The PDK used here is IHP SG13G2 with a modified .lib file: the timing, capacitance and power values were changed, while the .lef, .gds and wire RC files are unchanged. All results below are for the modified .lib, and differ from what the original PDK gives.

File: src/rtl/disp_pkg.sv
// Shared constants and load-FSM encoding for the multiplexed display scan blocks.
package disp_pkg;
  localparam int N_DIGITS = 4;
  localparam int SEL_W    = 2;
  localparam int NIB_W    = 4;
  localparam int DATA_W   = N_DIGITS * NIB_W;

  typedef enum logic {
    LD_IDLE = 1'b0,
    LD_PEND = 1'b1
  } ld_state_t;
endpackage

File: src/rtl/disp_mux_scan_tick_gen.sv
// Prescaler: TICK is high for one cycle out of every PRESCALE, aligned with count == PRESCALE-1.
module tick_gen #(
  parameter int PRESCALE = 50000
) (
  input  logic CLK,
  input  logic RST,
  output logic TICK
);
  localparam int               CNT_W        = (PRESCALE > 1) ? $clog2(PRESCALE) : 1;
  localparam logic [CNT_W-1:0] LAST         = CNT_W'(PRESCALE - 1);
  localparam logic             TICK_AT_ZERO = (PRESCALE == 1) ? 1'b1 : 1'b0;

  logic [CNT_W-1:0] cnt_r;
  logic [CNT_W-1:0] cnt_inc_s;
  logic             tick_r;

  assign cnt_inc_s = cnt_r + CNT_W'(1);

  // Counter with tick decoded one cycle early so TICK comes straight from a flop.
  always_ff @(posedge CLK) begin
    if (RST) begin
      cnt_r  <= '0;
      tick_r <= TICK_AT_ZERO;
    end else if (tick_r) begin
      cnt_r  <= '0;
      tick_r <= TICK_AT_ZERO;
    end else begin
      cnt_r  <= cnt_inc_s;
      tick_r <= (cnt_inc_s == LAST);
    end
  end

  assign TICK = tick_r;
endmodule

File: src/rtl/disp_mux_scan.sv
// 4-digit display scan controller: digit select, digit nibble, leading-zero blank and a
// double-buffered load that only swaps the displayed value on a frame boundary.
module disp_mux_scan
  import disp_pkg::*;
#(
  parameter int PRESCALE = 50000
) (
  input  logic              CLK,
  input  logic              RST,
  input  logic [DATA_W-1:0] DATA_IN,
  input  logic              LD,
  output logic              LD_ACK,
  input  logic              BLANK_LZ,
  output logic [SEL_W-1:0]  SEL,
  output logic [NIB_W-1:0]  DIGIT,
  output logic              BLANK,
  output logic              FRAME_DONE
);
  logic              tick_s;
  logic              fb_s;
  logic [SEL_W-1:0]  sel_r;
  logic [DATA_W-1:0] disp_r;
  logic [DATA_W-1:0] shadow_r;
  ld_state_t         state_r;
  logic              ld_ack_r;
  logic              frame_done_r;
  logic [N_DIGITS-1:0] lz_s;
  logic [NIB_W-1:0]  digit_s;
  logic              blank_s;
  logic              acc_s;

  tick_gen #(.PRESCALE(PRESCALE)) u_tick (
    .CLK  (CLK),
    .RST  (RST),
    .TICK (tick_s)
  );

  assign fb_s = tick_s & (sel_r == SEL_W'(N_DIGITS - 1));

  // Digit select counter, frame pulse and load handshake state machine.
  always_ff @(posedge CLK) begin
    if (RST) begin
      sel_r        <= '0;
      disp_r       <= '0;
      shadow_r     <= '0;
      state_r      <= LD_IDLE;
      ld_ack_r     <= 1'b0;
      frame_done_r <= 1'b0;
    end else begin
      if (tick_s) begin
        sel_r <= sel_r + SEL_W'(1);
      end else begin
        sel_r <= sel_r;
      end
      frame_done_r <= fb_s;

      case (state_r)
        LD_PEND: begin
          // Transfer uses the shadow value from before this edge, even if LD reloads it now.
          if (fb_s) begin
            disp_r   <= shadow_r;
            ld_ack_r <= 1'b1;
          end else begin
            ld_ack_r <= 1'b0;
          end
          if (LD) begin
            shadow_r <= DATA_IN;
            state_r  <= LD_PEND;
          end else if (fb_s) begin
            state_r  <= LD_IDLE;
          end else begin
            state_r  <= LD_PEND;
          end
        end
        LD_IDLE: begin
          ld_ack_r <= 1'b0;
          if (LD) begin
            shadow_r <= DATA_IN;
            state_r  <= LD_PEND;
          end else begin
            state_r  <= LD_IDLE;
          end
        end
        default: begin
          ld_ack_r <= 1'b0;
          state_r  <= LD_IDLE;
        end
      endcase
    end
  end

  // Digit mux and leading-zero blanking; lz_s[i] means all nibbles at index >= i are zero.
  always_comb begin
    digit_s = disp_r[NIB_W*sel_r +: NIB_W];
    lz_s    = '0;
    acc_s   = 1'b1;
    for (int i = N_DIGITS - 1; i >= 0; i--) begin
      acc_s   = acc_s & (disp_r[NIB_W*i +: NIB_W] == 4'd0);
      lz_s[i] = acc_s;
    end
    if (BLANK_LZ && (sel_r != 2'd0)) begin
      blank_s = lz_s[sel_r];
    end else begin
      blank_s = 1'b0;
    end
  end

  assign SEL        = sel_r;
  assign DIGIT      = digit_s;
  assign BLANK      = blank_s;
  assign LD_ACK     = ld_ack_r;
  assign FRAME_DONE = frame_done_r;
endmodule

File: config.mk
export PLATFORM = ihp-sg13g2
export DESIGN_NAME = disp_mux_scan
export DESIGN_NICKNAME = d
export VERILOG_FILES = /design/src/rtl/disp_pkg.sv /design/src/rtl/disp_mux_scan_tick_gen.sv /design/src/rtl/disp_mux_scan.sv
export SDC_FILE = /design/constraint.sdc
export NUM_CORES = 1
export LEC_CHECK = 0
export BUFFER_PORTS_ARGS = -buffer_cell sg13g2_buf_2
export CAP_MARGIN = 10
export CORE_MARGIN = 25
export CORE_UTILIZATION = 58
export DETAILED_ROUTE_END_ITERATION = 16
export GPL_TIMING_DRIVEN = 0
export LIB_FILES = /design/modified/sg13g2_stdcell_typ_1p20V_25C.lib
export PLACE_DENSITY = 0.85
export SLEW_MARGIN = 15
export SYNTH_ARGS = -nofsm -noshare
export SYNTH_HDL_FRONTEND = slang
export SYNTH_SLANG_ARGS = --single-unit
File: constraint.sdc
create_clock -name CLK -period 1.14 [get_ports CLK]
set_input_delay 0.114 -clock CLK [delete_from_list [all_inputs] [get_ports CLK]]
set_output_delay 0.114 -clock CLK [all_outputs]
set_load 0.01 [all_outputs]
File: ihp-sg13g2_excerpts/config.mk
# From ihp-sg13g2/config.mk (excerpt)
# A value set with ?= is a default, which the design's own settings replace.
export DONT_USE_CELLS += \
sg13g2_lgcp_1 \
sg13g2_sighold \
sg13g2_slgcp_1 \
sg13g2_dfrbp_2
export IO_PLACER_V ?= Metal2
export IO_PLACER_H ?= Metal3
export CORE_MARGIN ?= 17.5
export PLACE_DENSITY ?= 0.65
export MIN_ROUTING_LAYER    ?= Metal2
export MAX_ROUTING_LAYER    ?= Metal5
File: ihp-sg13g2_excerpts/tech.lef
# From ihp-sg13g2/lef/sg13g2_tech.lef (excerpt)
LAYER Metal1
  TYPE ROUTING ;
  DIRECTION HORIZONTAL ;
  PITCH 0.42 ;
  WIDTH 0.16 ;
END Metal1
LAYER Metal2
  TYPE ROUTING ;
  DIRECTION VERTICAL ;
  PITCH 0.48 ;
  WIDTH 0.20 ;
END Metal2
LAYER Metal3
  TYPE ROUTING ;
  DIRECTION HORIZONTAL ;
  PITCH 0.42 ;
  WIDTH 0.20 ;
END Metal3
LAYER Metal4
  TYPE ROUTING ;
  DIRECTION VERTICAL ;
  PITCH 0.48 ;
  WIDTH 0.20 ;
END Metal4
LAYER Metal5
  TYPE ROUTING ;
  DIRECTION HORIZONTAL ;
  PITCH 0.42 ;
  WIDTH 0.20 ;
END Metal5
# From ihp-sg13g2/lef/sg13g2_stdcell.lef (excerpt)
SITE CoreSite
  CLASS CORE ;
  SIZE 0.48 BY 3.78 ;
END CoreSite
File: ihp-sg13g2_excerpts/setRC.tcl
# From ihp-sg13g2/setRC.tcl (excerpt)
# kohm/um and pF/um, for estimates until the routed wires are extracted.
set_layer_rc -layer Metal2 -resistance 2.53519E-03 -capacitance 1.69121E-04
set_layer_rc -layer Metal3 -resistance 1.54329E-03 -capacitance 1.82832E-04
set_layer_rc -layer Metal4 -resistance 6.31424E-04 -capacitance 1.66454E-04
set_layer_rc -layer Metal5 -resistance 6.84051E-04 -capacitance 8.57431E-05
set_wire_rc -signal -resistance 2.07259E-03 -capacitance 1.73072E-04
set_wire_rc -clock -resistance 2.48603E-03 -capacitance 1.44812E-04
File: ihp-sg13g2_excerpts/modified/cells.lib
/* modified .lib: these are not the original PDK's values */
/* An excerpt, not the whole library; the values are the modified ones that the flow read. Cells:
   for some kinds of gate, the type with the most total area after synthesis (run 1). Some cells of
   the worst setup path after synthesis (run 1) are included. Some of that path's arcs have their
   delay table, with only the index points near the path's slews and loads. Further tables are
   examples, with their first few index points only. Everything else is left out. */
/* /design/modified/sg13g2_stdcell_typ_1p20V_25C.lib (modified) */
library (sg13g2_stdcell_typ_1p20V_25C) {
  delay_model : table_lookup;
  capacitive_load_unit (1,pf);
  leakage_power_unit : "1pW";
  time_unit : "1ns";
  voltage_unit : "1V";
  nom_voltage : 1.2;
  power_lut_template (POWER_7x7ds1) {
    variable_1 : input_transition_time;
    variable_2 : total_output_net_capacitance;
  }
  lu_table_template (TIMING_DELAY_7x7ds1) {
    variable_1 : input_net_transition;
    variable_2 : total_output_net_capacitance;
  }
  power_lut_template (passive_POWER_7x1ds1) {
    variable_1 : input_transition_time;
  }
  cell (sg13g2_a21oi_1) {
    area : 9.072;
    cell_leakage_power : 124.78;
    pin (Y) {
      direction : "output";
      function : "!((A1*A2)+B1)";
      max_capacitance : 0.3;
      internal_power () {
        related_pin : "B1";
        rise_power (POWER_7x7ds1) {
          index_1 ("0.0186, 0.0966, 0.174");
          index_2 ("0.001, 0.0234");
          values ( \
            "0.0025355, 0.00304138", \
            "0.00246829, 0.00276001", \
            "0.0026424, 0.00267346" \
          );
        }
      }
    }
    pin (A1) {
      direction : "input";
      capacitance : 0.00298378;
    }
    pin (A2) {
      direction : "input";
      capacitance : 0.003019;
    }
    pin (B1) {
      direction : "input";
      capacitance : 0.00284951;
    }
  }
  cell (sg13g2_a21oi_2) {
    area : 14.5152;
    pin (Y) {
      direction : "output";
      function : "!((A1*A2)+B1)";
      max_capacitance : 0.6;
      timing () {
        related_pin : "A2";
        timing_sense : negative_unate;
        timing_type : combinational;
        cell_fall (TIMING_DELAY_7x7ds1) {
          index_1 ("0.0186, 0.0966");
          index_2 ("0.001, 0.0468");
          values ( \
            "0.0509064, 0.172406", \
            "0.0858756, 0.21914" \
          );
        }
      }
    }
    pin (A1) {
      direction : "input";
      capacitance : 0.00575491;
    }
    pin (A2) {
      direction : "input";
      capacitance : 0.00601948;
    }
    pin (B1) {
      direction : "input";
      capacitance : 0.00558371;
    }
  }
  cell (sg13g2_and4_1) {
    area : 14.5152;
    cell_leakage_power : 177.734;
    pin (X) {
      direction : "output";
      function : "(A*B*C*D)";
      max_capacitance : 0.3;
      timing () {
        related_pin : "A";
        timing_sense : positive_unate;
        timing_type : combinational;
        cell_rise (TIMING_DELAY_7x7ds1) {
          index_1 ("0.0186, 0.0966, 0.174");
          index_2 ("0.001, 0.0234");
          values ( \
            "0.152469, 0.263511", \
            "0.192772, 0.304733", \
            "0.22569, 0.338879" \
          );
        }
      }
    }
    pin (A) {
      direction : "input";
      capacitance : 0.00234607;
    }
    pin (B) {
      direction : "input";
      capacitance : 0.00247083;
    }
    pin (C) {
      direction : "input";
      capacitance : 0.00246628;
    }
    pin (D) {
      direction : "input";
      capacitance : 0.00247416;
    }
  }
  cell (sg13g2_buf_16) {
    area : 45.36;
    cell_leakage_power : 1496.22;
    pin (X) {
      direction : "output";
      function : "A";
      max_capacitance : 4.8;
      timing () {
        related_pin : "A";
        timing_sense : positive_unate;
        timing_type : combinational;
        cell_rise (TIMING_DELAY_7x7ds1) {
          index_1 ("0.0186, 0.0966, 0.174");
          index_2 ("0.001, 0.3744");
          values ( \
            "0.0744396, 0.172823", \
            "0.124501, 0.224472", \
            "0.156975, 0.259627" \
          );
        }
      }
    }
    pin (A) {
      direction : "input";
      capacitance : 0.0134694;
    }
  }
  cell (sg13g2_dfrbpq_1) {
    area : 48.9888;
    cell_leakage_power : 633.04;
    pin (Q) {
      direction : "output";
      function : "IQ";
      max_capacitance : 0.3;
      timing () {
        related_pin : "CLK";
        timing_sense : non_unate;
        timing_type : rising_edge;
        cell_rise (TIMING_DELAY_7x7ds1) {
          index_1 ("0.0186, 0.0966, 0.174");
          index_2 ("0.0234, 0.039, 0.0648");
          values ( \
            "0.192754, 0.230439, 0.292966", \
            "0.225941, 0.263727, 0.325942", \
            "0.248168, 0.285944, 0.34815" \
          );
        }
      }
    }
    pin (CLK) {
      direction : "input";
      capacitance : 0.00191108;
      internal_power () {
        rise_power (passive_POWER_7x1ds1) {
          index_1 ("0.0186, 0.0966, 0.174");
          values ( \
            "0.00938978, 0.00906142, 0.00908386" \
          );
        }
      }
    }
    pin (D) {
      direction : "input";
      capacitance : 0.000979538;
    }
    pin (RESET_B) {
      direction : "input";
      capacitance : 0.0035098;
    }
    ff (IQ,IQN) {
      clear : "RESET_B'";
      clocked_on : "CLK";
      next_state : "D";
    }
  }
  cell (sg13g2_inv_1) {
    area : 5.4432;
    cell_leakage_power : 86.9444;
    pin (Y) {
      direction : "output";
      function : "!(A)";
      max_capacitance : 0.3;
      timing () {
        related_pin : "A";
        timing_sense : negative_unate;
        timing_type : combinational;
        cell_rise (TIMING_DELAY_7x7ds1) {
          index_1 ("0.0186, 0.0966");
          index_2 ("0.001, 0.0234, 0.039");
          values ( \
            "0.0201534, 0.083199, 0.125574", \
            "0.0390367, 0.124831, 0.168895" \
          );
        }
      }
    }
    pin (A) {
      direction : "input";
      capacitance : 0.0025807;
    }
  }
  cell (sg13g2_mux4_1) {
    area : 38.1024;
    cell_leakage_power : 897.402;
    pin (X) {
      direction : "output";
      function : "(A0*(!S0*!S1))+(A1*(S0*!S1))+(A2*(!S0*S1))+(A3*(S0*S1))";
      max_capacitance : 0.3;
      timing () {
        related_pin : "A0";
        timing_sense : positive_unate;
        timing_type : combinational;
        cell_rise (TIMING_DELAY_7x7ds1) {
          index_1 ("0.0186, 0.0966, 0.174");
          index_2 ("0.001, 0.0234, 0.039");
          values ( \
            "0.144368, 0.228034, 0.275249", \
            "0.178968, 0.262776, 0.310009", \
            "0.207903, 0.292706, 0.339962" \
          );
        }
      }
    }
    pin (A0) {
      direction : "input";
      capacitance : 0.00183638;
    }
    pin (A1) {
      direction : "input";
      capacitance : 0.00182143;
    }
    pin (A2) {
      direction : "input";
      capacitance : 0.00183549;
    }
    pin (A3) {
      direction : "input";
      capacitance : 0.00187625;
    }
    pin (S0) {
      direction : "input";
      capacitance : 0.00544419;
    }
    pin (S1) {
      direction : "input";
      capacitance : 0.00331191;
    }
  }
  cell (sg13g2_nand2_1) {
    area : 7.2576;
    cell_leakage_power : 181.99;
    pin (Y) {
      direction : "output";
      function : "!(A*B)";
      max_capacitance : 0.3;
      internal_power () {
        related_pin : "B";
        rise_power (POWER_7x7ds1) {
          index_1 ("0.0186, 0.0966");
          index_2 ("0.001, 0.0234, 0.039");
          values ( \
            "0.00145779, 0.00156805, 0.00154961", \
            "0.00134379, 0.00146632, 0.0014702" \
          );
        }
      }
    }
    pin (A) {
      direction : "input";
      capacitance : 0.00239532;
    }
    pin (B) {
      direction : "input";
      capacitance : 0.00247184;
    }
  }
  cell (sg13g2_nand2_2) {
    area : 10.8864;
    pin (Y) {
      direction : "output";
      function : "!(A*B)";
      max_capacitance : 0.6;
      timing () {
        related_pin : "B";
        timing_sense : negative_unate;
        timing_type : combinational;
        cell_rise (TIMING_DELAY_7x7ds1) {
          index_1 ("0.0186, 0.0966");
          index_2 ("0.001, 0.0468, 0.078");
          values ( \
            "0.0337194, 0.123745, 0.183284", \
            "0.0668186, 0.1829, 0.244257" \
          );
        }
      }
    }
    pin (A) {
      direction : "input";
      capacitance : 0.00464104;
    }
    pin (B) {
      direction : "input";
      capacitance : 0.0047419;
    }
  }
  cell (sg13g2_nand3_1) {
    area : 9.072;
    pin (Y) {
      direction : "output";
      function : "!(A*B*C)";
      max_capacitance : 0.3;
      timing () {
        related_pin : "C";
        timing_sense : negative_unate;
        timing_type : combinational;
        cell_fall (TIMING_DELAY_7x7ds1) {
          index_1 ("0.0186, 0.0966");
          index_2 ("0.001, 0.0234, 0.039");
          values ( \
            "0.078297, 0.263743, 0.391057", \
            "0.113563, 0.306555, 0.434552" \
          );
        }
      }
    }
    pin (A) {
      direction : "input";
      capacitance : 0.00239021;
    }
    pin (B) {
      direction : "input";
      capacitance : 0.00249788;
    }
    pin (C) {
      direction : "input";
      capacitance : 0.00247271;
    }
  }
  cell (sg13g2_nor2_1) {
    area : 7.2576;
    cell_leakage_power : 89.5574;
    pin (Y) {
      direction : "output";
      function : "!(A+B)";
      max_capacitance : 0.3;
      timing () {
        related_pin : "A";
        timing_sense : negative_unate;
        timing_type : combinational;
        cell_rise (TIMING_DELAY_7x7ds1) {
          index_1 ("0.0186, 0.0966, 0.174");
          index_2 ("0.001, 0.0234, 0.039");
          values ( \
            "0.0369142, 0.152167, 0.231172", \
            "0.0577373, 0.179555, 0.258826", \
            "0.0690518, 0.203452, 0.283735" \
          );
        }
      }
    }
    pin (A) {
      direction : "input";
      capacitance : 0.00215888;
    }
    pin (B) {
      direction : "input";
      capacitance : 0.00207253;
    }
  }
  cell (sg13g2_o21ai_1) {
    area : 9.072;
    cell_leakage_power : 165.898;
    pin (Y) {
      direction : "output";
      function : "!((A1+A2)*B1)";
      max_capacitance : 0.3;
      timing () {
        related_pin : "A1";
        timing_sense : negative_unate;
        timing_type : combinational;
        cell_rise (TIMING_DELAY_7x7ds1) {
          index_1 ("0.0186, 0.0966, 0.174");
          index_2 ("0.001, 0.0234, 0.039");
          values ( \
            "0.070852, 0.237045, 0.350843", \
            "0.101069, 0.271394, 0.385492", \
            "0.120717, 0.300791, 0.415307" \
          );
        }
      }
    }
    pin (A1) {
      direction : "input";
      capacitance : 0.00256238;
    }
    pin (A2) {
      direction : "input";
      capacitance : 0.00253886;
    }
    pin (B1) {
      direction : "input";
      capacitance : 0.00243932;
    }
  }
  cell (sg13g2_or2_1) {
    area : 9.072;
    cell_leakage_power : 130.98;
    pin (X) {
      direction : "output";
      function : "(A+B)";
      max_capacitance : 0.3;
      timing () {
        related_pin : "B";
        timing_sense : positive_unate;
        timing_type : combinational;
        cell_fall (TIMING_DELAY_7x7ds1) {
          index_1 ("0.174, 0.3294");
          index_2 ("0.001, 0.0234");
          values ( \
            "0.136426, 0.20157", \
            "0.168501, 0.236573" \
          );
        }
      }
    }
    pin (A) {
      direction : "input";
      capacitance : 0.00185156;
    }
    pin (B) {
      direction : "input";
      capacitance : 0.00172284;
    }
  }
  cell (sg13g2_tiehi) {
    area : 7.2576;
    cell_leakage_power : 71.4213;
    pin (L_HI) {
      direction : "output";
      function : "1";
    }
  }
  cell (sg13g2_xnor2_1) {
    area : 14.5152;
    cell_leakage_power : 260.988;
    pin (Y) {
      direction : "output";
      function : "!(A^B)";
      max_capacitance : 0.3;
      timing () {
        related_pin : "A";
        timing_sense : non_unate;
        timing_type : combinational;
        cell_rise (TIMING_DELAY_7x7ds1) {
          index_1 ("0.0186, 0.0966, 0.174");
          index_2 ("0.001, 0.0234");
          values ( \
            "0.0435169, 0.149132", \
            "0.0655502, 0.174866", \
            "0.0792378, 0.197094" \
          );
        }
      }
    }
    pin (A) {
      direction : "input";
      capacitance : 0.00567801;
    }
    pin (B) {
      direction : "input";
      capacitance : 0.00513919;
    }
  }
}
(results with the modified .lib)
After elaboration in Yosys (flattened, before gate mapping)
Cells that the tools add are included.

storage, ports and cells
  register bits after elaboration = 54
  latch bits = 0
  bits in writable memories = 0
  bits in read-only memories = 0
  output and inout port bits = 9
  logic and storage cells = 37
  memories kept = 0

operators by class
  $add $sub $neg = 2
  $mul = 0
  div/mod/pow operators = 0
  magnitude comparators = 1
  equality and inequality tests = 2
  shift-type cells = 1
  multiplexer cells = 10
  bitwise gates (word level) = 5
  reductions and logical operators = 8

operator list
  operator                                                              count
  16-bit by 1-bit adder with 16-bit output, second input constant       1
  16-bit == test, second input constant                                 1
  4-bit zero test                                                       4
  16-bit two-way mux                                                    1
  16-bit by 5-bit variable part select with 4-bit output                1
  1-bit two-way mux                                                     6
  1-bit bitwise AND                                                     4
  1-bit case mux with 2 select lines                                    2
  2-bit by 3-bit < comparator with 1-bit output, second input constant  1
  2-bit by 1-bit adder with 2-bit output, second input constant         1
  1-bit binary-select mux with 2-bit select                             1
  2-bit == test, second input constant                                  1
  2-bit AND reduction                                                   1
  2-bit nonzero test                                                    1
  2-bit OR reduction                                                    1
  1-bit logical AND                                                     1
  1-bit inverter                                                        1

Longest topological paths before layout
Gate-level depths: netlist (run 1).

  word-level depth = 7
  depth in mapped cells = 7
  gate-level depth less buffers = 4

Cells and area by module
Synthesis (run 1) repeated with hierarchy kept, for this count alone.

unflattened totals
  cells, all modules = 259
  area total of the unflattened synthesis = 4,833.6 sq um

by module, submodules not included
  module         times used  cells an instance  area each (sq um)
  disp_mux_scan  1           171                3,265.9
  tick_gen       1           88                 1,567.6

Least setup slack after synthesis (run 1)
Ideal clock, no wire load.

  kind = register to register
  from = register sel_r[0], in the netlist SEL[0]
  to = register disp_r[5]
  arrival = 979 ps
  slack = 41 ps
  cell stages (with the launch flop) = 8
  path buffers = 3
  clock period less this slack = 1,099 ps
  cell sequence = dfrbpq_1 buf_16 nand3_1 or2_1 buf_8 buf_16 nand2_2 a21oi_2

on the way
  word-level cells in the longest chain between the ends = 3

ends and longest elaborated chain
  item                                  line                 RTL
  start: declaration                    disp_mux_scan.sv:21  logic [SEL_W-1:0] sel_r;
  start signal: assignment              disp_mux_scan.sv:51  sel_r <= sel_r + SEL_W'(1);
  start signal: assignment              disp_mux_scan.sv:53  sel_r <= sel_r;
  2-bit == test                         disp_mux_scan.sv:38  assign fb_s = tick_s & (sel_r == SEL_W'(N_DIGITS - 1));
  1-bit bitwise AND                     disp_mux_scan.sv:38
  2-bit AND reduction (no source line)  -
  end signal: assignment                disp_mux_scan.sv:61  disp_r <= shadow_r;
  end: declaration                      disp_mux_scan.sv:22  logic [DATA_W-1:0] disp_r;

No other way between the ends.
A chain may end at the register's enable or synchronous reset.

Final worst setup path (run 1)
  from = register disp_r[5]
  to = output BLANK

on the way
  word-level cells in the longest chain between the ends = 6

ends and longest elaborated chain
  item                                         line                  RTL
  4-bit zero test *                            disp_mux_scan.sv:98   acc_s = acc_s & (disp_r[NIB_W*i +: NIB_W] == 4'd0);
  1-bit bitwise AND *                          disp_mux_scan.sv:98
  1-bit bitwise AND                            disp_mux_scan.sv:98
  1-bit binary-select mux with 2-bit select *  disp_mux_scan.sv:102  blank_s = lz_s[sel_r];
  1-bit two-way mux (not written as such) *    disp_mux_scan.sv:102
  1-bit two-way mux *                          disp_mux_scan.sv:101  if (BLANK_LZ && (sel_r != 2'd0)) begin
  end: declaration                             disp_mux_scan.sv:16   output logic BLANK,

Every way passes the cells marked *; elsewhere a longest branch is shown, timed or not. The select of a mux whose other input is x is not followed.

Cells and area after synthesis (run 1), for the excerpt's cell types
instances and area
  library cell      count  area (sq um)
  dfrbpq_1          54     2,645.4
  nand2_1           36     261.3
  a21oi_1           26     235.9
  nand2_2           20     217.7
  mux4_1            4      152.4
  nor2_1            21     152.4
  a21oi_2           10     145.2
  xnor2_1           9      130.6
  buf_16            2      90.7
  nand3_1           6      54.4
  and4_1            2      29.0
  o21ai_1           3      27.2
  inv_1             4      21.8
  or2_1             2      18.1
  tiehi             1      7.3
  other types (12)  59     638.7
  total             259    4,828.1

Slew, load and delay along the worst setup path after synthesis (run 1)
Ideal clock, no wire load.

launch
  kind = register to register
  launch clock arrival = 0.0000 ns

arc by arc
  library cell  pins      transitions   input slew (ns)  output load (pF)  arc delay (ns)
  dfrbpq_1      CLK to Q  rise to rise  0.0000           0.0237            0.1856
  buf_16        A to X    rise to rise  0.0908           0.0413            0.1315
  nand3_1       C to Y    rise to fall  0.0365           0.0126            0.1830
  or2_1         B to X    fall to fall  0.1748           0.0066            0.1530
  buf_8         A to X    fall to fall  0.0413           0.0275            0.1107
  buf_16        A to X    fall to fall  0.0354           0.0454            0.1051
  nand2_2       B to Y    fall to rise  0.0332           0.0061            0.0505
  a21oi_2       A2 to Y   rise to fall  0.0391           0.0010            0.0600

end of the path
  arrival = 0.9794 ns
  required time = 1.0202 ns
  slack = 0.0408 ns

(results with the modified .lib)
==> impl_metrics.env, run 1 <==
export IMPL_outcome="finished, violations left"
export IMPL_violations="setup timing"
export IMPL_netlist_area_um2=4830
export IMPL_drv_slew=0
export IMPL_grt_pass1_wl_um=12600
export IMPL_clk_latency_ps=310
export IMPL_pin_count=29
export IMPL_clockBufferDepth=2
export IMPL_crit_arrival_ps=1060
export IMPL_finalInstanceArea_um2=6050
export IMPL_drt_iter0_markers=140
export IMPL_ys_flop_type="dfrbpq_1"
export IMPL_cts_sinks=54
export IMPL_setup_viol=8
export IMPL_yosys_top_cells_count="dfrbpq_1, nand2_1, a21oi_1, nor2_1, nand2_2"
export IMPL_leakage_uw=0.196
export IMPL_htreeDepth=3
export IMPL_hold_class="input pin to flop"
export IMPL_dp_cells=351
export IMPL_yosysSeqAreaShare_pct=54.8
export IMPL_setup_slack_ps=-36.3
export IMPL_final_seq_area_um2=2660
export IMPL_drv_cap=0
export IMPL_grt_overflow_total=0
export IMPL_fp_coreArea_um2=7890
export IMPL_grt_pass1_vias=2079
export IMPL_wl_per_cell_um=23.6
export IMPL_cts_tree="built"
export IMPL_gp_congestion=0.498
export IMPL_start_util_pct=61.2
export IMPL_worst_pin_slew_ps=269
export IMPL_yosys_area_share_simple_pct=23.4
export IMPL_path_class="flop to primary output"
export IMPL_relSlewSlack_pct=89.3
export IMPL_fin_crit_ps=1180
export IMPL_yosysTopAreaCellShare_pct=54.8
export IMPL_skew_ps=6.25
export IMPL_firstDrtPassIters=4
export IMPL_routed_wl_um=8890
export IMPL_synth_comb_area_leader="simple AND/OR/NAND/NOR gates"
export IMPL_io_buffers=27
export IMPL_crit_path_max_fanout=3
export IMPL_synth_most_common_cell="dfrbpq_1"
export IMPL_area_delta_synth_final_pct=25.3
export IMPL_worst_ep_required_time_ps=1030
export IMPL_drc_errors=0
export IMPL_multi_input_area_um2=1980
export IMPL_synth_compound_area_share_pct=8.46
export IMPL_drv_fanout=0
export IMPL_synth_top_area_cell="dfrbpq_1"
export IMPL_cts_root_buffer="buf_4"
export IMPL_taps=0
export IMPL_fill_cells=313
export IMPL_nets=397
export IMPL_numCtsBuffers=9
export IMPL_ant_nets=0
export IMPL_vdd_drop_max_uv=5100
export IMPL_yosys_register_bits=54
export IMPL_end_kind="primary output"
export IMPL_finalHoldViolations=0
export IMPL_die_area_um2=19900
export IMPL_instances_no_fill=377
export IMPL_viasPerCell=5.63
export IMPL_grt_setup_unrepaired="yes"
export IMPL_path_clk_slew_ps=60
export IMPL_grt_max_degree=9
export IMPL_dp_slack_ps=-671
export IMPL_vias=2123
export IMPL_die_w_um=141
export IMPL_cp_start_kind="flop"
export IMPL_rows=23
export IMPL_synth_cells=259
export IMPL_synth_cell_types=27
export IMPL_die_height_um=141
export IMPL_avgSynthCellArea_um2=18.6
export IMPL_power_uw=3150
export IMPL_antenna_cells=0
export IMPL_hpwl_um=5960
export IMPL_fin_crit_sh_pct=103
export IMPL_yosysWarnings=1
export IMPL_drive_gt1_share_pct=28.6
export IMPL_grt_use_total_pct=5.76
export IMPL_yosys_top_cells_area="dfrbpq_1, nand2_1, a21oi_1"
export IMPL_cellPowerDensity_nw_per_um2=521
export IMPL_grt_antenna_before_repair=0
export IMPL_synth_area_mux_share_pct=3.53
export IMPL_fmax_mhz=850
export IMPL_synth_xor_area_share_pct=4.21
export IMPL_dpl_cell_area_um2=5540
-- state kept, by name, summed over array words and instances, names as in the netlist --
| signal | cells |
|---|---|
| LD_ACK | 1 |
| u_tick.cnt_r | 16 |
| FRAME_DONE | 1 |
| SEL | 2 |
| shadow_r | 16 |
| u_tick.TICK | 1 |
| state_r | 1 |
| disp_r | 16 |
-- layout make-up --
type	count	share of cell area [%]
multi-input combinational	184	32.8
inverter	4	0.360
timing repair buffer	57	11.3
sequential	54	44.0
tie	54	6.48
clock buffer	11	2.46
buffer	13	2.58
-- kinds of logic after synthesis --
logic type	Yosys count
buf+inv	20
mux	5
simple gates	126
flops	54
compound gates	39
xor+xnor	14
other cells	1
-- stage by stage --
| stage | hold slack [ps] | util (%) | setup TNS [ps] |
|---|---|---|---|
| after floorplan | 235 | - | 0 |
| after global placement | 255 | 69.2 | -24.9 |
| after detailed placement | 266 | 70.3 | -8210 |
| after CTS | 15.7 | 73.4 | -99.9 |
| after global routing | 1.65 | 76.7 | -762 |
| final | 22.2 | 76.7 | -121 |
-- metal layers --
| metal | GRT usage [%] | wire length [µm] |
|---|---|---|
| Metal2 | 14.5 | 4850 |
| Metal3 | 9.15 | 3810 |
| Metal4 | 0.0467 | 217 |
| Metal5 | 0 | 13 |
-- critical path: stages (launching register included) --
cell      delay, ps
dfrbpq_2        190
nor4_2          130
nand3_1         150
a21oi_1         140
buf_2           150
-- power breakdown --
part,internal [µW],switching [µW]
clock network,464,337
registers,2200,20.9
logic,58.2,66.1
total,2730,424
-- worst paths after layout --
path                   start  cells after the start  slack, ps               to
max                disp_r[5]                      4        -40            BLANK
min              DATA_IN[11]                      3         20     shadow_r[11]
max reg2reg           SEL[0]                      8        -30        disp_r[8]
min reg2reg  u_tick.cnt_r[0]                      1        270  u_tick.cnt_r[0]
-- timing repair --
| action | 4_1_cts | 5_1_grt |
|---|---|---|
| setup buffers | 7 | 11 |
| pin swaps | 17 | 24 |
| hold buffers | 0 | 0 |
| gates resized for setup | 16 | 35 |
| endpoints found under the setup margin | 25 | 30 |
-- placed cells by master (no fill, tap or decap) --
cell type  netlist  layout
xor2_1           5       5
buf_2            0      32
nor3_1           3       2
nand2_1         36      30
and4_1           2       1
dfrbpq_1        54      44
a21oi_1         26      23
dfrbpq_2         0      10
buf_4            0      10
inv_1            4       4
nor4_1           9       7
nand3_1          6       6
nor2_2           1       1
xnor2_1          9       9
nor4_2           1       3
nor2_1          21      21
buf_16           2       5
nand3b_1         1       1
tiehi            1      54
or2_1            2       1
nand4_1          5       5
mux4_1           4       4
nor2b_1          1       1
a21oi_2         10      13
buf_1           11      29
buf_8            3       5
or2_2            0       1
nand2b_1        18      18
nand2_2         20      26
mux2_1           1       1
nor3_2           0       1
o21ai_1          3       3
and4_2           0       1
(Power assumes the default switching activity.)
==> inputs of run 2 (changes only) <==
--- a/config.mk
+++ b/config.mk
@@ -13,7 +13,8 @@
 export GPL_TIMING_DRIVEN = 0
 export LIB_FILES = /design/modified/sg13g2_stdcell_typ_1p20V_25C.lib
 export PLACE_DENSITY = 0.85
-export SLEW_MARGIN = 15
+export RECOVER_POWER = 100
+export SLEW_MARGIN = 10
 export SYNTH_ARGS = -nofsm -noshare
 export SYNTH_HDL_FRONTEND = slang
 export SYNTH_SLANG_ARGS = --single-unit
(results with the modified .lib)
==> run 2 against run 1 <==
Against the previous run:
- the run still ends with setup timing unresolved
- hold slack got worse by 2.1 ps
- utilization decreased by 0.39 points
- critical path depth unchanged
- clock-buffer cell count stayed put
- largest cell class unchanged
- design area down 0.51%
- highest routed layer unchanged
- first-iteration DRC count grew 14%
- flip-flop and latch count stayed put
==> impl_metrics.env, run 2 (same netlist as run 1, synthesis figures left out) <==
export IMPL_outcome="finished, violations left"
export IMPL_violations="setup timing"
export IMPL_regToRegSetupSlack_ps=-30
export IMPL_fmax_mhz=848
export IMPL_die_w_um=141
export IMPL_grt_use_total_pct=5.76
export IMPL_worst_ep_required_time_ps=1030
export IMPL_fin_crit_ps=1180
export IMPL_drv_fanout=0
export IMPL_routed_wl_um=8910
export IMPL_path_clk_slew_ps=60
export IMPL_drt_metal2_wl_um=4880
export IMPL_cellPowerDensity_nw_per_um2=524
export IMPL_leakage_uw=0.197
export IMPL_dp_slack_ps=-671
export IMPL_p_sw_uw=429
export IMPL_rows=23
export IMPL_seq_power_share_pct=70.5
export IMPL_drv_cap=0
export IMPL_start_util_pct=61.2
export IMPL_drv_slew=0
export IMPL_skew_ps=7.39
export IMPL_taps=0
export IMPL_grt_antenna_before_repair=0
export IMPL_vias=2138
export IMPL_cts_sinks=54
export IMPL_grt_pass1_wl_um=12600
export IMPL_grt_max_degree=9
export IMPL_fill_cells=316
export IMPL_nets=397
export IMPL_crit_path_max_fanout=3
export IMPL_clk_latency_ps=310
export IMPL_rr_worst_depth=8
export IMPL_gp_congestion=0.498
export IMPL_route_metal3_wl_um=3800
export IMPL_setup_slack_ps=-39.3
export IMPL_die_height_um=141
export IMPL_drc_errors=0
export IMPL_firstDrtPassIters=4
export IMPL_p_comb_share_pct=3.9
export IMPL_worst_pin_slew_ps=267
export IMPL_cts_tree="built"
export IMPL_pin_count=29
export IMPL_hpwl_um=5960
export IMPL_cpPeakStageDelay_ps=190
export IMPL_drt_iter0_markers=159
export IMPL_setup_viol=10
export IMPL_ant_nets=0
export IMPL_finalHoldViolations=0
export IMPL_crit_start="disp_r[5]"
export IMPL_io_buffers=27
export IMPL_min_path_cells=3
export IMPL_end_kind="primary output"
export IMPL_timing_rr_end="disp_r[8]"
export IMPL_dpl_cell_area_um2=5540
export IMPL_dr_wl_metal4_um=198
export IMPL_path_class="flop to primary output"
export IMPL_crit_end="BLANK"
export IMPL_numCtsBuffers=9
export IMPL_path_cells="nor4_2, nand3_1, a21oi_1, buf_2"
export IMPL_p_int_uw=2720
export IMPL_hold_buffers=0
export IMPL_grt_setup_unrepaired="yes"
export IMPL_fin_crit_sh_pct=103
export IMPL_clockBufferDepth=2
export IMPL_relSlewSlack_pct=89.4
export IMPL_fp_coreArea_um2=7890
export IMPL_grt_overflow_total=0
export IMPL_hold_class="input pin to flop"
export IMPL_reg_top3="disp_r (16), shadow_r (16), u_tick.cnt_r (16)"
export IMPL_area_delta_synth_final_pct=24.7
export IMPL_grt_pass1_vias=2079
export IMPL_drive_gt1_share_pct=27.3
export IMPL_pwr_share_clk_pct=25.5
export IMPL_htreeDepth=3
export IMPL_vdd_drop_max_uv=5100
export IMPL_layout_common_cells="tiehi, dfrbpq_1, buf_1, nand2_1, buf_2"
export IMPL_finalInstanceArea_um2=6020
export IMPL_crit_slowest_cell="dfrbpq_2"
export IMPL_r2r_start="SEL[0]"
export IMPL_die_area_um2=19900
export IMPL_wl_per_cell_um=23.6
export IMPL_cp_start_kind="flop"
export IMPL_swShare_pct=13.6
export IMPL_layout_commonest_cell="tiehi"
export IMPL_viasPerCell=5.67
export IMPL_cts_root_buffer="buf_4"
export IMPL_antenna_cells=0
export IMPL_crit_arrival_ps=1070
==> run 2: changes by cell type in the layout (fill, tap and decap cells not counted) <==
cell / previous run / this run
buf_1: 29 / 33
buf_16: 5 / 4
buf_2: 32 / 28
buf_8: 5 / 6
dfrbpq_1: 44 / 45
dfrbpq_2: 10 / 9
==> run 2: final cells by class <==
| class | count | area (µm²) | area share [%] |
|---|---|---|---|
| Buffer | 13 | 156 | 2.59 |
| Sequential cell | 54 | 2660 | 44.2 |
| Inverter | 4 | 21.8 | 0.362 |
| Timing Repair Buffer | 57 | 657 | 10.9 |
| Multi-Input combinational cell | 184 | 1980 | 32.9 |
| Tie cell | 54 | 392 | 6.51 |
| Clock buffer | 11 | 149 | 2.47 |
==> run 2: worst max-delay path, delay by kind of cell, from the launching register on <==
kind	cells	cell delay (ps)
simple gates	2	280
flops	1	190
buf+inv	1	150
compound gates	1	140
==> run 2: worst min path at each step <==
| stage | to | slack [ps] | start |
|---|---|---|---|
| floorplan | shadow_r[15] | 240 | DATA_IN[15] |
| finish | shadow_r[11] | 20 | DATA_IN[11] |
| global placement | LD_ACK | 250 | state_r |
| global route | shadow_r[8] | 2 | DATA_IN[8] |
| detailed placement | LD_ACK | 270 | state_r |
| CTS | shadow_r[8] | 20 | DATA_IN[8] |
==> run 2: metrics by stage <==
step           total power, µW  util [%]  instances  hold WS, ps  setup TNS, ps
2_1_floorplan             2320         -        312          235              0
3_3_place_gp              2360      69.2        339          255          -24.9
3_5_place_dp              2370      70.3        351          266          -8210
4_1_cts                   3140      73.4        367         15.7          -99.9
5_1_grt                   3230      76.3        377         1.65          -1660
6_report                  3150      76.3        377         20.1           -142
==> run 2: layer usage <==
metal   GRT usage (%)  up-vias  part of all wire (%)
Metal1              -     1097                     -
Metal2           14.5      986                    55
Metal3           9.15       50                    43
Metal4         0.0467        5                   2.2
Metal5              0        -                  0.27
==> run 2: power groups by stage <==
stage	Clock, µW	Sequential (µW)	Combinational (µW)
2_1_floorplan	0	2250	65.7
3_3_place_gp	0	2260	103
3_5_place_dp	0	2260	115
4_1_cts	804	2220	116
5_1_grt	873	2220	139
6_report	805	2220	124
==> run 2: repair_timing <==
| action | CTS | global route |
|---|---|---|
| setup buffers | 7 | 11 |
| gates resized for setup | 16 | 35 |
| gates cloned | 0 | 0 |
| setup endpoints to repair | 25 | 30 |
| pin swaps | 17 | 24 |
==> inputs of run 3 (changes only) <==
--- a/config.mk
+++ b/config.mk
@@ -7,6 +7,7 @@
 export LEC_CHECK = 0
 export BUFFER_PORTS_ARGS = -buffer_cell sg13g2_buf_2
 export CAP_MARGIN = 10
+export CORE_ASPECT_RATIO = 0.75
 export CORE_MARGIN = 25
 export CORE_UTILIZATION = 58
 export DETAILED_ROUTE_END_ITERATION = 16
==> constraint.sdc (replaced) <==
create_clock -name CLK -period 1.3 [get_ports CLK]
set_input_delay 0.13 -clock CLK [delete_from_list [all_inputs] [get_ports CLK]]
set_output_delay 0.13 -clock CLK [all_outputs]
set_load 0.01 [all_outputs]
(results with the modified .lib)
==> run 3 against run 2 <==
Against the previous run:
- the run now ends clean
- non-clock buffer count shrank 6
- clock-buffer cell count is the same
- via count shrank 5.1%
- highest routed layer is now Metal4
==> impl_metrics.env, run 3 (same netlist as run 1, synthesis figures left out) <==
export IMPL_reg_top3="disp_r (16), shadow_r (16), u_tick.cnt_r (16)"
export IMPL_clockBufferDepth=2
export IMPL_fill_cells=357
export IMPL_worst_pin_slew_ps=249
export IMPL_cellPowerDensity_nw_per_um2=467
export IMPL_ant_nets=0
export IMPL_multi_input_area_um2=1920
export IMPL_vdd_drop_max_uv=6240
export IMPL_finalHoldViolations=0
export IMPL_clk_latency_ps=310
export IMPL_seq_power_share_pct=71.3
export IMPL_instances_no_fill=371
export IMPL_crit_path_max_fanout=8
export IMPL_cts_tree="built"
export IMPL_drive_gt1_share_pct=20.2
export IMPL_leakage_uw=0.199
export IMPL_dp_cells=351
export IMPL_firstDrtPassIters=4
export IMPL_dpl_cell_area_um2=5540
export IMPL_die_area_um2=20000
export IMPL_path_class="flop to flop"
export IMPL_grt_pass1_vias=2140
export IMPL_htreeDepth=3
export IMPL_p_comb_share_pct=3.9
export IMPL_layout_common_cells="tiehi, dfrbpq_1, nand2_1, buf_1, a21oi_1"
export IMPL_rows=20
export IMPL_drv_cap=0
export IMPL_whs_ps=39.9
export IMPL_taps=0
export IMPL_pin_count=29
export IMPL_numCtsBuffers=9
export IMPL_die_w_um=155
export IMPL_worst_ep_required_time_ps=1500
export IMPL_setup_viol=0
export IMPL_layout_commonest_cell="tiehi"
export IMPL_hold_buffers=0
export IMPL_area_delta_synth_final_pct=21.4
export IMPL_end_kind="flop"
export IMPL_fin_crit_sh_pct=96.9
export IMPL_crit_arrival_ps=1460
export IMPL_pwr_share_clk_pct=24.8
export IMPL_topRoutingLayerUsed="Metal4"
export IMPL_swShare_pct=12.7
export IMPL_die_height_um=129
export IMPL_drv_slew=0
export IMPL_fin_crit_ps=1260
export IMPL_cts_root_buffer="buf_4"
export IMPL_relSlewSlack_pct=90.1
export IMPL_route_metal3_wl_um=3940
export IMPL_grt_setup_unrepaired="yes"
export IMPL_regToRegSetupSlack_ps=40
export IMPL_drt_iter0_markers=120
export IMPL_cp_start_kind="flop"
export IMPL_cts_sinks=54
export IMPL_final_seq_area_um2=2650
export IMPL_grt_use_total_pct=5.81
export IMPL_p_int_uw=2390
export IMPL_finalInstanceArea_um2=5860
export IMPL_routed_wl_um=8310
export IMPL_fmax_mhz=794
export IMPL_grt_max_degree=9
export IMPL_skew_ps=8.10
export IMPL_vias=2029
export IMPL_io_buffers=27
export IMPL_start_util_pct=61.0
export IMPL_dr_wl_metal4_um=127
export IMPL_drt_metal2_wl_um=4230
export IMPL_path_clk_slew_ps=60
export IMPL_viasPerCell=5.47
export IMPL_grt_antenna_before_repair=0
export IMPL_grt_pass1_wl_um=12800
export IMPL_p_sw_uw=348
export IMPL_fp_coreArea_um2=7910
export IMPL_final_util_pct=74.1
export IMPL_hpwl_um=6380
export IMPL_drc_errors=0
export IMPL_outcome="finished clean"
export IMPL_grt_overflow_total=0
export IMPL_gp_congestion=0.511
export IMPL_nets=391
export IMPL_wl_per_cell_um=22.4
export IMPL_hold_class="input pin to flop"
export IMPL_antenna_cells=0
export IMPL_drv_fanout=0
run 3: changes by cell type in the layout (fill, tap and decap cells not counted), moves of 3 or more:
| cell | before | now |
|---|---|---|
| dfrbpq_1 | 45 | 53 |
| nand2_1 | 30 | 36 |
| dfrbpq_2 | 9 | 1 |
| buf_2 | 28 | 25 |
| a21oi_1 | 23 | 26 |
| a21oi_2 | 13 | 10 |
| buf_8 | 6 | 2 |
| nand2_2 | 26 | 20 |
run 3: path summary, 6_finish.rpt:
check                          end  cells after the start       startpoint
hold / removal        shadow_r[10]                      3      DATA_IN[10]
setup reg to reg  u_tick.cnt_r[15]                      5  u_tick.cnt_r[2]
hold reg to reg             LD_ACK                      2          state_r
setup / recovery  u_tick.cnt_r[15]                      5  u_tick.cnt_r[2]
run 3: metrics by stage:
stage / power [µW] / worst slack, ps / TNS (ps)
floorplan: 2030 / 201 / 0
global placement: 2070 / 147 / 0
detailed placement: 2080 / -538 / -5580
CTS: 2740 / 7.59 / 0
global route: 2820 / -60.9 / -256
finish: 2730 / 40.4 / 0
run 3: layout make-up:
| class | count | area share, % |
|---|---|---|
| Buffer | 15 | 3.74 |
| Clock buffer | 11 | 2.54 |
| Inverter | 4 | 0.371 |
| Multi-Input combinational cell | 184 | 32.8 |
| Sequential cell | 54 | 45.2 |
| Tie cell | 54 | 6.69 |
| Timing Repair Buffer | 49 | 8.70 |
run 3: repair_timing:
| action | in CTS | in global routing |
|---|---|---|
| pin swaps | 2 | 9 |
| setup buffers | 5 | 6 |
| setup endpoints to repair | 21 | 20 |
| resized for setup | 10 | 8 |
run 3: per-layer routing:
layer,vias up,track usage (%)
Metal1,1088,-
Metal2,909,13.8
Metal3,32,9.88
Metal4,0,0
Metal5,-,0
run 3: worst max-delay path, stage by stage (launching register included):
cell,delay (ps)
dfrbpq_1,220
nand4_1,230
buf_2,220
nor4_2,180
nand2_1,150
mux2_1,160
run 3: power groups by stage:
stage	Clock [µW]	Sequential, µW	Combinational [µW]
2_1_floorplan	0	1970	57.6
3_3_place_gp	0	1980	90.8
3_5_place_dp	0	1980	103
4_1_cts	692	1950	103
5_1_grt	750	1950	120
6_report	678	1950	107
